===== src/rtl/seq_mult_if.sv =====
// Operand/result handshake bundle for the sequential shift-add multiplier.
// The master drives operands and takes the product; the slave is the multiplier core.
interface seq_mult_if #(
  parameter int WIDTH = 16
);
  logic                 in_valid;
  logic                 in_ready;
  logic                 signed_mode;
  logic [WIDTH-1:0]     multiplicand;
  logic [WIDTH-1:0]     multiplier;
  logic                 out_valid;
  logic                 out_ready;
  logic [2*WIDTH-1:0]   product;
  logic                 busy;

  modport master (
    output in_valid, signed_mode, multiplicand, multiplier, out_ready,
    input  in_ready, out_valid, product, busy
  );

  modport slave (
    input  in_valid, signed_mode, multiplicand, multiplier, out_ready,
    output in_ready, out_valid, product, busy
  );
endinterface


===== src/rtl/seq_mult_core.sv =====
// Sequential shift-add multiplier (one multiplier bit per cycle) with sign-magnitude signed mode.
// Optional macro SEQ_MULT_EARLY_EXIT_EN ends CALC once the remaining multiplier bits are all zero.
module seq_mult_core #(
  parameter int WIDTH = 16
) (
  input  logic       clk,
  input  logic       reset,
  seq_mult_if.slave  bus
);
  localparam int PW    = 2 * WIDTH;
  localparam int CNT_W = $clog2(WIDTH + 1);

  typedef enum logic [1:0] {
    IDLE = 2'd0,
    CALC = 2'd1,
    DONE = 2'd2
  } state_t;

  state_t             state;
  state_t             state_nxt;
  logic [PW-1:0]      mcand;
  logic [WIDTH-1:0]   mplier;
  logic [PW-1:0]      acc;
  logic [CNT_W-1:0]   cnt;
  logic               sign;
  logic               zero_op;
  logic [PW-1:0]      product_r;
  logic [PW-1:0]      acc_nxt;
  logic               last_iter;

  // Magnitude of an operand; the most negative value maps to 2^(WIDTH-1) without overflow.
  function automatic logic [WIDTH-1:0] abs_op(input logic [WIDTH-1:0] v, input logic sgn);
    return (sgn && v[WIDTH-1]) ? (~v + WIDTH'(1)) : v;
  endfunction

  function automatic logic [PW-1:0] apply_sign(input logic [PW-1:0] mag, input logic neg);
    return neg ? (~mag + PW'(1)) : mag;
  endfunction

  always_comb begin
    acc_nxt = mplier[0] ? (acc + mcand) : acc;
`ifdef SEQ_MULT_EARLY_EXIT_EN
    last_iter = (mplier[WIDTH-1:1] == '0) || (cnt == CNT_W'(WIDTH - 1));
`else
    last_iter = (cnt == CNT_W'(WIDTH - 1));
`endif
  end

  always_ff @(posedge clk or posedge reset) begin
    if (reset) state <= IDLE;
    else       state <= state_nxt;
  end

  always_comb begin
    state_nxt = state;
    case (state)
      IDLE:    if (bus.in_valid)           state_nxt = CALC;
      CALC:    if (zero_op || last_iter)   state_nxt = DONE;
      DONE:    if (bus.out_ready)          state_nxt = IDLE;
      default:                             state_nxt = IDLE;
    endcase
  end

  always_ff @(posedge clk or posedge reset) begin
    if (reset) begin
      mcand     <= '0;
      mplier    <= '0;
      acc       <= '0;
      cnt       <= '0;
      sign      <= 1'b0;
      zero_op   <= 1'b0;
      product_r <= '0;
    end else begin
      case (state)
        IDLE: if (bus.in_valid) begin
          mcand   <= {{WIDTH{1'b0}}, abs_op(bus.multiplicand, bus.signed_mode)};
          mplier  <= abs_op(bus.multiplier, bus.signed_mode);
          acc     <= '0;
          cnt     <= '0;
          sign    <= bus.signed_mode & (bus.multiplicand[WIDTH-1] ^ bus.multiplier[WIDTH-1]);
          zero_op <= (bus.multiplicand == '0) || (bus.multiplier == '0);
        end
        CALC: if (zero_op) begin
          product_r <= '0;
        end else begin
          acc    <= acc_nxt;
          mcand  <= mcand << 1;
          mplier <= mplier >> 1;
          cnt    <= cnt + CNT_W'(1);
          if (last_iter) product_r <= apply_sign(acc_nxt, sign);
        end
        default: ;
      endcase
    end
  end

  assign bus.in_ready  = (state == IDLE);
  assign bus.out_valid = (state == DONE);
  assign bus.busy      = (state != IDLE);
  assign bus.product   = product_r;
endmodule


===== src/flat_wrapper.sv =====
// flat-port wrapper written by rule: the top's interface ports become plain ports
module seq_mult_core_flat 
#(
  parameter int WIDTH = 16
)
  (clk, reset, bus_in_valid, bus_signed_mode, bus_multiplicand, bus_multiplier, bus_out_ready, bus_in_ready, bus_out_valid, bus_product, bus_busy);
  seq_mult_if #(.WIDTH(WIDTH)) bus_i ();
  input  logic clk;
  input  logic reset;
  input wire logic [$bits(bus_i.in_valid)-1:0] bus_in_valid;
  input wire logic [$bits(bus_i.signed_mode)-1:0] bus_signed_mode;
  input wire logic [$bits(bus_i.multiplicand)-1:0] bus_multiplicand;
  input wire logic [$bits(bus_i.multiplier)-1:0] bus_multiplier;
  input wire logic [$bits(bus_i.out_ready)-1:0] bus_out_ready;
  output wire logic [$bits(bus_i.in_ready)-1:0] bus_in_ready;
  output wire logic [$bits(bus_i.out_valid)-1:0] bus_out_valid;
  output wire logic [$bits(bus_i.product)-1:0] bus_product;
  output wire logic [$bits(bus_i.busy)-1:0] bus_busy;
  assign bus_i.in_valid = bus_in_valid;
  assign bus_i.signed_mode = bus_signed_mode;
  assign bus_i.multiplicand = bus_multiplicand;
  assign bus_i.multiplier = bus_multiplier;
  assign bus_i.out_ready = bus_out_ready;
  assign bus_in_ready = bus_i.in_ready;
  assign bus_out_valid = bus_i.out_valid;
  assign bus_product = bus_i.product;
  assign bus_busy = bus_i.busy;
  seq_mult_core #(.WIDTH(WIDTH)) u_core (.clk(clk), .reset(reset), .bus(bus_i));
endmodule

===== config.mk =====
export PLATFORM = ihp-sg13g2
export DESIGN_NAME = seq_mult_core_flat
export DESIGN_NICKNAME = d
export VERILOG_FILES = /design/src/rtl/seq_mult_if.sv /design/src/rtl/seq_mult_core.sv /design/src/flat_wrapper.sv
export SDC_FILE = /design/constraint.sdc
export NUM_CORES = 1
export LEC_CHECK = 0
export ABC_CLOCK_PERIOD_IN_PS = 3300
export BUFFER_PORTS_ARGS = -buffer_cell sg13g2_buf_2
export CAP_MARGIN = 40
export CORE_MARGIN = 20
export CORE_UTILIZATION = 48
export DETAILED_ROUTE_END_ITERATION = 10
export PLACE_DENSITY = 0.67
export SYNTH_ARGS = -nofsm -noshare
export SYNTH_HDL_FRONTEND = slang
export SYNTH_SLANG_ARGS = --single-unit

===== constraint.sdc =====
create_clock -name clk -period 3.3 [get_ports clk]
set_clock_uncertainty 0.2 [all_clocks]
set_input_delay 0.33 -clock clk [delete_from_list [all_inputs] [get_ports clk]]
set_output_delay 0.33 -clock clk [all_outputs]
set_load 0.01 [all_outputs]

==> results by group, run 1 <==
Outcome
  – Status: finished, violations left
  – Failing checks: max-fanout violations

Pwr
  – LEAKAGE: between 1 and 1.5 uW
  – Peak VDD IR: approximately 8700 uV
  – Power Density: between 400 and 500 nW/um^2
  – Tot Pwr: between 8000 and 9000 uW

Yosys
  – Yosys warns: 1
  – Xor/xnor share of the synthesized area: 0.08444
  – Ranking of synthesized cells by area: dfrbpq_1, o21ai_1, nand2_1, xnor2_1, nor2_1
  – Simple-gate share of the synthesized area: 0.2659
  – Commonest cells in the netlist: o21ai_1, nand2_1, dfrbpq_1, nor2_1, buf_1
  – Syn Area/Cell: about 13 sq um
  – Post-Synthesis Cells: ~1200
  – Synth cell types: 33
  – Count leader, synth: o21ai_1
  – Largest family of logic cells by synthesized area: simple AND/OR/NAND/NOR gates
  – Net Count, Synth: approximately 1300
  – Cell area after synthesis: roughly 16000 sq um
  – Area leader, netlist: dfrbpq_1
  – Compound-cell area share of the yosys netlist: 0.2010
  – Top_reg_cell synth: dfrbpq_1
  – Mux contribution to synthesized area: 0.004555
  – Post-synthesis sequential area ratio: 0.3630
  – Post-synth top area share: 0.3630
  – Yosys reg bits: 121

Cells and area
  – Diode count: 0
  – P&R area growth vs syn: 14.24%
  – Nets: 1432
  – Layout cell share with drive strength beyond 1: 0.09786
  – Core Util, Final: 0.5593

Global route
  – GRT overflow: 0
  – Metal3 global-route usage: 0.1500
  – Initial antenna violation count: 0
  – Total GRT Usage: 0.08766
  – Metal2 usage: 0.2062
  – GRT busiest layer: Metal2
  – Routing usage on Metal4: 0
  – Largest net degree at the start of global routing: 17
  – Vias in the first global route: 8800
  – First-pass GRT wire length: 53510 microns

Detailed routing
  – DRC viols: 0
  – Drt pass-1 iters: 4
  – Drt wl/cell: ~24 microns
  – Initial DRC Count: approximately 350
  – Via density: around 6.3
  – Antenna viol nets, final: 0
  – Vias: just under 9000
  – Drt total wl: between 30000 and 40000 microns

Timing
  – Max-fanout violation count: 1
  – Period utilization: 0.9542
  – Fmax: 0.3176 GHz
  – Final setup fails: 0
  – Final Slew Violations: 0
  – Worst slew pin tran: between 600 and 700 ps
  – Endpoints failing hold: 0
  – WHS: approximately 44 ps
  – Crit path time final: around 3100 ps
  – Rel. slew slack: 0.7569

Worst setup path
  – Setup crit end kind: flop
  – Slowest CP cell: nor4_2
  – CP Launch Type: flop
  – Arrival time at the worst endpoint: between 3000 and 4000 ps
  – Worst endpoint required time: 3350 ps
  – Crit Path Class: reg -> reg
  – Crit-path max cell delay: approximately 230 ps
  – CP max FO: 8
  – Worst-path cell chain: a22oi_1, o21ai_1, buf_2, nand4_1, buf_2, a21o_2, nand3_1, nand4_1, a21o_2, a22oi_1, buf_1, or3_1, nand3_1, xnor2_1, nor4_2, nand4_1, o21ai_1, xor2_1, o21ai_1

Placed design
  – Port bufs: between 70 and 80
  – RD Place Congestion: about 0.53
  – Detail Placement HPWL: 25770 microns

CTS
  – Root buffer cell: buf_8
  – Clk sinks: 121
  – CTS buffer count: roughly 50
  – Worst-Skew Late Latency: around 380 ps
  – TritonCTS clock tree: built
  – Longest Clk Path Bufs: 3
  – H-tree depth: 5
  – Clk slew on worst S/H paths: about 30 ps

Die
  – FP Rows: 48
  – Starting density of the core: 0.4896
  – Die area: 50380 sq um
  – # Taps: 0
  – Core area: between 30000 and 40000 sq um
  – Chip Width: 224.5 microns
  – Die Span Y: 224.5 microns
  – I/O Pins: around 70

Job
  – Max-Cap Viols: 0

Worst hold path
  – HP Class: in -> reg
critical path, delay by kind of cell (launching register included):
family / cells / cell delay (ps)
buf+inv: 3 / 370
flops: 1 / 210
xor+xnor: 2 / 270
simple gates: 7 / 1010
compound gates: 7 / 960
worst paths after layout:
| check | slack [ps] | cells after the start | end | from |
|---|---|---|---|---|
| worst max register to register | 150 | 19 | u_core.bus.product[31] | u_core.mcand[0] |
| min in group asynchronous | 290 | 3 | u_core.bus.product[1] | reset |
| worst max-delay path | 150 | 19 | u_core.bus.product[31] | u_core.mcand[0] |
| worst min-delay path | 40 | 4 | u_core.zero_op | bus_multiplicand[14] |
| worst min register to register | 80 | 2 | u_core.bus.product[12] | u_core.bus.product[12] |
| max in group asynchronous | 1990 | 5 | u_core.bus.product[9] | reset |
layer usage:
metal   wire (microns)  share of wire  vias up
Metal3           15730           0.47      171
Metal2           16570           0.50     4055
Metal1               -              -     4616
Metal4             990          0.030        0
Metal5               0              0        -
stage by stage:
| stage | instances | TNS [ps] | area, sq um | setup WS, ps |
|---|---|---|---|---|
| finish | 1400 | 0 | 18660 | 151.1 |
| global route | 1400 | -7.545 | 18660 | -7.545 |
| CTS | 1383 | 0 | 18520 | 13.56 |
| detailed placement | 1322 | 0 | 16890 | 23.04 |
| global placement | 1322 | 0 | 16890 | 54.22 |
| floorplan | 1248 | 0 | 16330 | 283.2 |
what timing repair did:
action                                  4_1_cts  5_1_grt
hold endpoints to repair                      5        0
endpoints found under the setup margin        0        5
setup buffers                                 0       17
hold buffers                                  5        0
resized for setup                             0        5
power by group:
part           switching (uW)  total, uW  internal (uW)
registers                 388       3260           2870
logic                    2150       3630           1470
clock network             585       2030           1440
flip-flops by register name, indices dropped and copies added, names as in the netlist:
signal / flops
u_core.sign: 1
u_core.mcand: 32
u_core.mplier: 16
u_core.state: 2
u_core.bus.product: 32
u_core.zero_op: 1
u_core.cnt: 5
u_core.acc: 32
cells by family (layout without fill, tap and decap cells):
group / Yosys count / in the layout
muxes: 4 / 4
and+or+nand+nor: 512 / 512
AOI/OAI and AO/OA: 333 / 333
buffers and inverters: 183 / 335
DFF: 121 / 121
xor gates and xnor gates: 95 / 95
cell usage in the layout, fill, tap and decap left out:
cell type / synthesis / layout
nor4_1: 12 / 12
dfrbpq_1: 121 / 120
buf_2: 9 / 79
nand4_1: 21 / 21
a21oi_2: 3 / 3
buf_16: 1 / 16
nand2_1: 175 / 175
nor3_1: 53 / 53
and3_1: 5 / 5
or3_1: 9 / 9
nor2_1: 109 / 109
inv_1: 63 / 70
nand3_1: 34 / 34
nor2b_1: 15 / 14
xnor2_1: 56 / 56
o21ai_1: 180 / 180
nor2b_2: 0 / 1
dfrbpq_2: 0 / 1
a21oi_1: 72 / 72
mux2_2: 1 / 1
a22oi_1: 35 / 35
nand3b_1: 14 / 14
or4_1: 2 / 2
xor2_1: 39 / 39
buf_8: 3 / 33
mux2_1: 3 / 3
nor4_2: 1 / 1
and2_1: 28 / 28
and4_1: 5 / 5
dlygate4sd3_1: 0 / 5
nand2b_1: 22 / 22
a21o_1: 28 / 26
a21o_2: 0 / 2
a221oi_1: 15 / 15
buf_1: 106 / 132
or2_1: 7 / 7
final cells by class:
class | instances | area, sq um
fillers | 1909 | 14700
multi-input cells | 944 | 9087
flip-flops and latches | 121 | 5929
repair buffers | 216 | 1756
clock buffers | 49 | 1504
inverters | 63 | 342.9
clock inverters | 7 | 38.10
(Power assumes the default switching activity.)
==> inputs of run 2 (changes only) <==
Settings changed: BUFFER_PORTS_ARGS -buffer_cell sg13g2_buf_2 to -buffer_cell sg13g2_buf_4, CAP_MARGIN 40 to 15, CORE_UTILIZATION 48 to 25, PLACE_DENSITY 0.67 to unset.
==> results by group, run 2 (synthesized netlist as in run 1, its figures left out) <==
Die
  – Die area: 87370 sq um (+73%)
  – Core area: 63710 sq um (+91%)
  – Chip Width: 295.6 microns (+32%)
  – I/O Pins: 72 (unchanged)
  – # Taps: 0 (unchanged)
  – FP Rows: 66 (+38%)
  – Starting density of the core: 0.2564 (-0.2333)
  – Die Span Y: 295.6 microns (+32%)

Placed design
  – Detail Placement HPWL: 28310 microns (+9.8%)
  – Placement Setup Slack: 14.20 ps (-8.840 ps)
  – RD Place Congestion: 0.5032 (-5.6%)
  – Port bufs: 71 (unchanged)

Worst setup path
  – Setup crit end kind: flop
  – Worst-path cell chain: and2_1, nor3_1, nand4_1, a21o_2, nand3_1, nand4_1, a21o_2, a22oi_1, buf_1, or3_1, nand3_1, xnor2_1, nor4_2, buf_1, buf_1, buf_1, a21oi_1, xor2_1, o21ai_1
  – Slowest CP cell: dfrbpq_1
  – CP bufs+invs: 4 (+1)
  – CP Launch Type: flop
  – Crit Path Class: reg -> reg
  – Arrival time at the worst endpoint: 3130 ps (-70 ps)
  – Crit-path max cell delay: 250 ps (+20 ps)
  – CP max FO: 8 (unchanged)
  – Top delay family on crit path: simple AND/OR/NAND/NOR gates
  – Worst endpoint required time: 3330 ps (-20 ps)
  – Most used cell, CP: buf_1

Detailed routing
  – DRC viols: 0 (unchanged)
  – Routed wl Metal3: 16400 microns (+4.2%)
  – Drt wl/cell: 25.62 microns (+7.7%)
  – Vias: 9014 (+1.9%)
  – Drt total wl: 36430 microns (+9.4%)
  – Metal2 WL: 18740 microns (+13%)
  – Initial DRC Count: 533 (+51%)
  – Antenna viol nets, final: 0 (unchanged)
  – Drt pass-1 iters: 4 (unchanged)
  – Metal4 wire length: 1231 microns (+24%)
  – Via density: 6.339 (+0.37%)

Timing
  – Period utilization: 0.9389 (-0.01534)
  – Max-fanout violation count: 1 (unchanged)
  – Final setup fails: 0 (unchanged)
  – Crit path time final: 3098 ps (-50.61 ps)
  – RSZ-0062 raised after global routing: yes
  – Final WS setup: 201.7 ps (+50.61 ps)
  – Worst slew pin tran: 727.8 ps (+118.1 ps)
  – Rel. slew slack: 0.7098 (-0.04711)
  – Endpoints failing hold: 0 (unchanged)
  – Fmax: 0.3228 GHz (+1.6%)
  – Final Slew Violations: 0 (unchanged)

Pwr
  – Sequential power share: 0.358 (-0.007)
  – Gate power share: 0.420 (+0.013)
  – Peak VDD IR: 22130 uV (+150%)
  – Clock group share of total power: 0.222 (-0.005)
  – Switching part of the total: 0.3544 (+0.003543)
  – P_int: 5918 uW (+2.3%)
  – LEAKAGE: 2.878 uW (+180%)
  – Sw power: 3250 uW (+3.9%)
  – Power Density: 476.2 nW/um^2 (-0.30%)

Cells and area
  – P&R area growth vs syn: 17.91%
  – Commonest non-fill, non-tap cell in the layout: o21ai_1
  – Diode count: 0 (unchanged)
  – Commonest cells after routing, fill and taps aside: o21ai_1, nand2_1, buf_1
  – Layout cell share with drive strength beyond 1: 0.1041 (+0.006222)
  – Core Util, Final: 0.3023 (-0.2571)
  – Nets: 1454 (+1.5%)

CTS
  – Clk slew on worst S/H paths: 30 ps (about the same)
  – TritonCTS clock tree: built
  – Root buffer cell: buf_8
  – Worst-Skew Late Latency: 370 ps (about the same)
  – H-tree depth: 5 (unchanged)
  – Clk sinks: 121 (unchanged)
  – CTS buffer count: 49 (unchanged)
  – Longest Clk Path Bufs: 3 (unchanged)

Outcome
  – Failing checks: max-fanout violations
  – Status: finished, violations left

Global route
  – Total GRT Usage: 0.05349 (-0.03416)
  – Initial antenna violation count: 0 (unchanged)
  – First-pass GRT wire length: 56660 microns (+5.9%)
  – GRT overflow: 0 (unchanged)
  – Largest net degree at the start of global routing: 17 (unchanged)
  – Vias in the first global route: 8840 (+0.45%)

Worst hold path
  – HP Class: in -> reg

Job
  – Max-Cap Viols: 0 (unchanged)
==> run 2: final timing paths <==
path | from | end | slack, ps | depth (start not counted)
setup / recovery | u_core.acc[8] | u_core.bus.product[29] | 200 | 19
hold / removal | bus_multiplicand[15] | u_core.mcand[15] | 10 | 3
setup reg to reg | u_core.acc[8] | u_core.bus.product[29] | 200 | 19
hold reg to reg | u_core.mplier[6] | u_core.mplier[6] | 80 | 2
max in group asynchronous | reset | u_core.bus.product[12] | 1880 | 6
min in group asynchronous | reset | u_core.bus.product[29] | 90 | 2
==> run 2: per-layer routing <==
layer / up-vias / GRT usage / share of wire
Metal5: - / 0 / 0.0016
Metal4: 5 / 0.001071 / 0.034
Metal3: 242 / 0.08791 / 0.45
Metal2: 4107 / 0.1292 / 0.51
Metal1: 4660 / - / -
==> run 2: through the flow <==
stage          cell area [sq um]  std cells  power [uW]  setup TNS [ps]  hold WS [ps]
2_1_floorplan              16330       1248        5944               0         62.92
3_3_place_gp               17350       1332        6885               0         72.84
3_5_place_dp               17350       1332        6984               0         77.71
4_1_cts                    18990       1395        9063               0         3.020
5_1_grt                    19260       1422        9767          -16.97         12.27
6_report                   19260       1422        9171               0         12.36
==> run 2: tightest hold or removal path, cell delays in order <==
cell and delay, ps:
buf_4 70, nand3_1 70, nand2_1 60
==> run 2: layout make-up <==
class / instances / area, sq um
fill: 4308 / 44450
multi-input combinational: 944 / 9128
sequential: 121 / 5935
timing repair buffer: 238 / 2308
clock buffer: 49 / 1504
inverter: 63 / 342.9
clock inverter: 7 / 38.10
==> run 2: timing repair <==
item / in CTS / in global routing
setup endpoints to repair: 1 / 3
cloned: 0 / 0
endpoints found under the hold margin: 4 / 1
pin swaps: 2 / 29
hold buffers: 4 / 1
setup buffers: 3 / 27
resized for setup: 0 / 16
==> run 2: power by group through the flow <==
stage          Sequential, uW  Clock [uW]  Combinational, uW
3_3_place_gp             3270           0               3610
2_1_floorplan            3050           0               2900
4_1_cts                  3280        2050               3730
6_report                 3280        2040               3850
5_1_grt                  3350        2130               4280
3_5_place_dp             3290           0               3700
==> inputs of run 3 (changes only) <==
--- a/config.mk
+++ b/config.mk
@@ -12,4 +12,5 @@
 export CORE_UTILIZATION = 25
 export DETAILED_ROUTE_END_ITERATION = 10
+export RECOVER_POWER = 25
 export SYNTH_ARGS = -nofsm -noshare
 export SYNTH_HDL_FRONTEND = slang
==> constraint.sdc (replaced) <==
create_clock -name clk -period 3.3 [get_ports clk]
set_clock_uncertainty 0.2 [all_clocks]
set_input_delay 0.165 -clock clk [delete_from_list [all_inputs] [get_ports clk]]
set_output_delay 0.165 -clock clk [all_outputs]
set_load 0.01 [all_outputs]
==> results by group, run 3 (synthesized netlist as in run 1, its figures left out) <==
CTS
  – Root buffer cell: buf_8
  – Longest Clk Path Bufs: 3 (unchanged)
  – CTS buffer count: 49 (unchanged)
  – H-tree depth: 5 (unchanged)
  – Clk slew on worst S/H paths: 20 ps (about the same)
  – TritonCTS clock tree: built
  – Clk sinks: 121 (unchanged)
  – Worst-Skew Late Latency: 370 ps (about the same)

Die
  – # Taps: 0 (unchanged)
  – Starting density of the core: 0.2564 (unchanged)
  – I/O Pins: 72 (unchanged)
  – Die Span Y: 295.6 microns (unchanged)
  – Core area: 63710 sq um (unchanged)
  – Chip Width: 295.6 microns (unchanged)
  – FP Rows: 66 (unchanged)
  – Die area: 87370 sq um (unchanged)

Timing
  – Fmax: 0.3186 GHz (-1.3%)
  – Endpoints failing hold: 0 (unchanged)
  – Rel. slew slack: 0.6749 (-0.03481)
  – Final Slew Violations: 0 (unchanged)
  – TNS Setup: 0 ps (unchanged)
  – Worst slew pin tran: 815.0 ps (+87.28 ps)
  – WHS: 76.92 ps (+64.56 ps)
  – Period utilization: 0.9510 (+0.01216)
  – Crit path time final: 3138 ps (+40.12 ps)
  – Max-fanout violation count: 1 (unchanged)
  – Final setup fails: 0 (unchanged)

Pwr
  – Power Density: 460.3 nW/um^2 (-3.3%)
  – Peak VDD IR: 13520 uV (-39%)
  – LEAKAGE: 2.854 uW (-0.84%)

Cells and area
  – Non-Filler Instances: 1456 (+2.4%)
  – P&R area growth vs syn: 21.68%
  – Diode count: 0 (unchanged)
  – Design Area, Final: 19870 sq um (+3.2%)
  – Core Util, Final: 0.3119 (+0.009655)
  – Commonest non-fill, non-tap cell in the layout: o21ai_1
  – Layout cell share with drive strength beyond 1: 0.09547 (-0.008612)
  – Fillcell total: 4267 (-0.95%)
  – Sequential cell area: 5933 sq um (about the same)
  – Commonest cells after routing, fill and taps aside: o21ai_1, nand2_1, buf_1
  – Area of the multi-input gates: 9145 sq um (+0.18%)
  – Nets: 1488 (+2.3%)

Detailed routing
  – Antenna viol nets, final: 0 (unchanged)
  – DRC viols: 0 (unchanged)
  – Via density: 6.384 (+0.71%)
  – Drt total wl: 37070 microns (+1.7%)
  – Initial DRC Count: 628 (+18%)
  – Drt pass-1 iters: 5 (+1)
  – Drt wl/cell: 25.46 microns (-0.63%)
  – Vias: 9295 (+3.1%)

Global route
  – Largest net degree at the start of global routing: 17 (unchanged)
  – Total GRT Usage: 0.05507 (+0.001582)
  – GRT overflow: 0 (unchanged)
  – First-pass GRT wire length: 58560 microns (+3.4%)
  – Initial antenna violation count: 0 (unchanged)
  – Vias in the first global route: 9067 (+2.6%)

Worst setup path
  – Reg2reg end: u_core.bus.product[31]
  – Setup crit end kind: flop
  – Arrival time at the worst endpoint: 3180 ps (+50 ps)
  – Register-to-Register Setup Slack: 160 ps (-40 ps)
  – Crit path from: u_core.mcand[1]
  – CP max FO: 5 (-3)
  – CP Launch Type: flop
  – R2r startpoint: u_core.mcand[1]
  – Worst endpoint required time: 3340 ps (about the same)
  – Crit Path Class: reg -> reg
  – Worst Setup EP: u_core.bus.product[31]
  – R2R cell count: 18 (-1)

Outcome
  – Failing checks: max-fanout violations
  – Status: finished, violations left

Placed design
  – Port bufs: 71 (unchanged)
  – RD Place Congestion: 0.4948 (-1.7%)
  – Dpl cell area: 17320 sq um (-0.18%)
  – Detail Placement HPWL: 28200 microns (-0.38%)
  – # placed instances: 1328 (-0.30%)

Worst hold path
  – HP Class: reg -> reg

Job
  – Max-Cap Viols: 0 (unchanged)
==> run 3: cell count changes in the layout (fill, tap and decap cells not counted), moves of 2 or more <==
cell           previous run  this run
buf_4                    72        65
a21oi_1                  70        72
nor3_1                   52        49
nor3_2                    1         4
a21oi_2                   5         3
a21o_2                    3         1
a21o_1                   25        27
dlygate4sd3_1             5        49
buf_1                   154       151
==> run 3: final cells by class <==
cell class	count	share of cell area
clock buffers	49	0.07569
clock inverters	7	0.001917
multi-input cells	944	0.4602
inverters	63	0.01726
flip-flops and latches	121	0.2986
repair buffers	272	0.1464
==> run 3: power by group <==
| part | total, uW | switching [uW] | internal (uW) |
|---|---|---|---|
| registers | 3290 | 424 | 2870 |
| clock network | 2050 | 603 | 1440 |
| logic | 3810 | 2210 | 1600 |
| total | 9150 | 3240 | 5910 |
==> run 3: how the worst min path moves through the flow <==
stage,start,endpoint,slack (ps),cells past startpoint
4_1_cts,reset,u_core.bus.product[31],90,2
3_5_place_dp,u_core.mplier[2],u_core.mplier[2],80,2
3_3_place_gp,u_core.mplier[9],u_core.mplier[9],70,2
6_report,u_core.bus.product[11],u_core.bus.product[11],80,2
5_1_grt,u_core.bus.product[8],u_core.bus.product[8],90,2
2_1_floorplan,u_core.mplier[15],u_core.mplier[15],60,2
==> run 3: timing repair <==
action / in CTS / in global routing
resized for setup: 0 / 14
setup buffers: 0 / 23
endpoints found under the setup margin: 1 / 6
hold buffers: 49 / 0
cloned: 0 / 0
endpoints found under the hold margin: 37 / 0
pin swaps: 1 / 21
==> run 3: routing by layer <==
| metal | wire length, microns | global-route usage | up-vias | part of all wire |
|---|---|---|---|---|
| Metal1 | - | - | 4734 | - |
| Metal2 | 19090 | 0.1350 | 4297 | 0.51 |
| Metal3 | 16630 | 0.08872 | 254 | 0.45 |
| Metal4 | 1279 | 0.001411 | 10 | 0.035 |
| Metal5 | 71 | 0 | - | 0.0019 |
==> run 3: per-stage QoR <==
stage	worst slack [ps]	total power [uW]
after floorplan	283.2	5944
final	161.6	9148
after CTS	0.1243	9085
after detailed placement	43.89	6970
after global routing	-60.74	9767
after global placement	139.7	6877
==> run 3: worst max-delay path, cell delays in order, from the launching register on <==
cell and delay, ps:
dfrbpq_2 200, a22oi_1 90, o21ai_1 110, buf_2 120, buf_1 80, nand3_1 110
buf_1 120, a221oi_1 230, a221oi_1 150, a221oi_1 210, nand4_1 220, a21oi_2 130
and4_2 230, a21oi_2 100, nor4_2 190, nand4_1 180, o21ai_1 140, xor2_1 130
o21ai_1 70
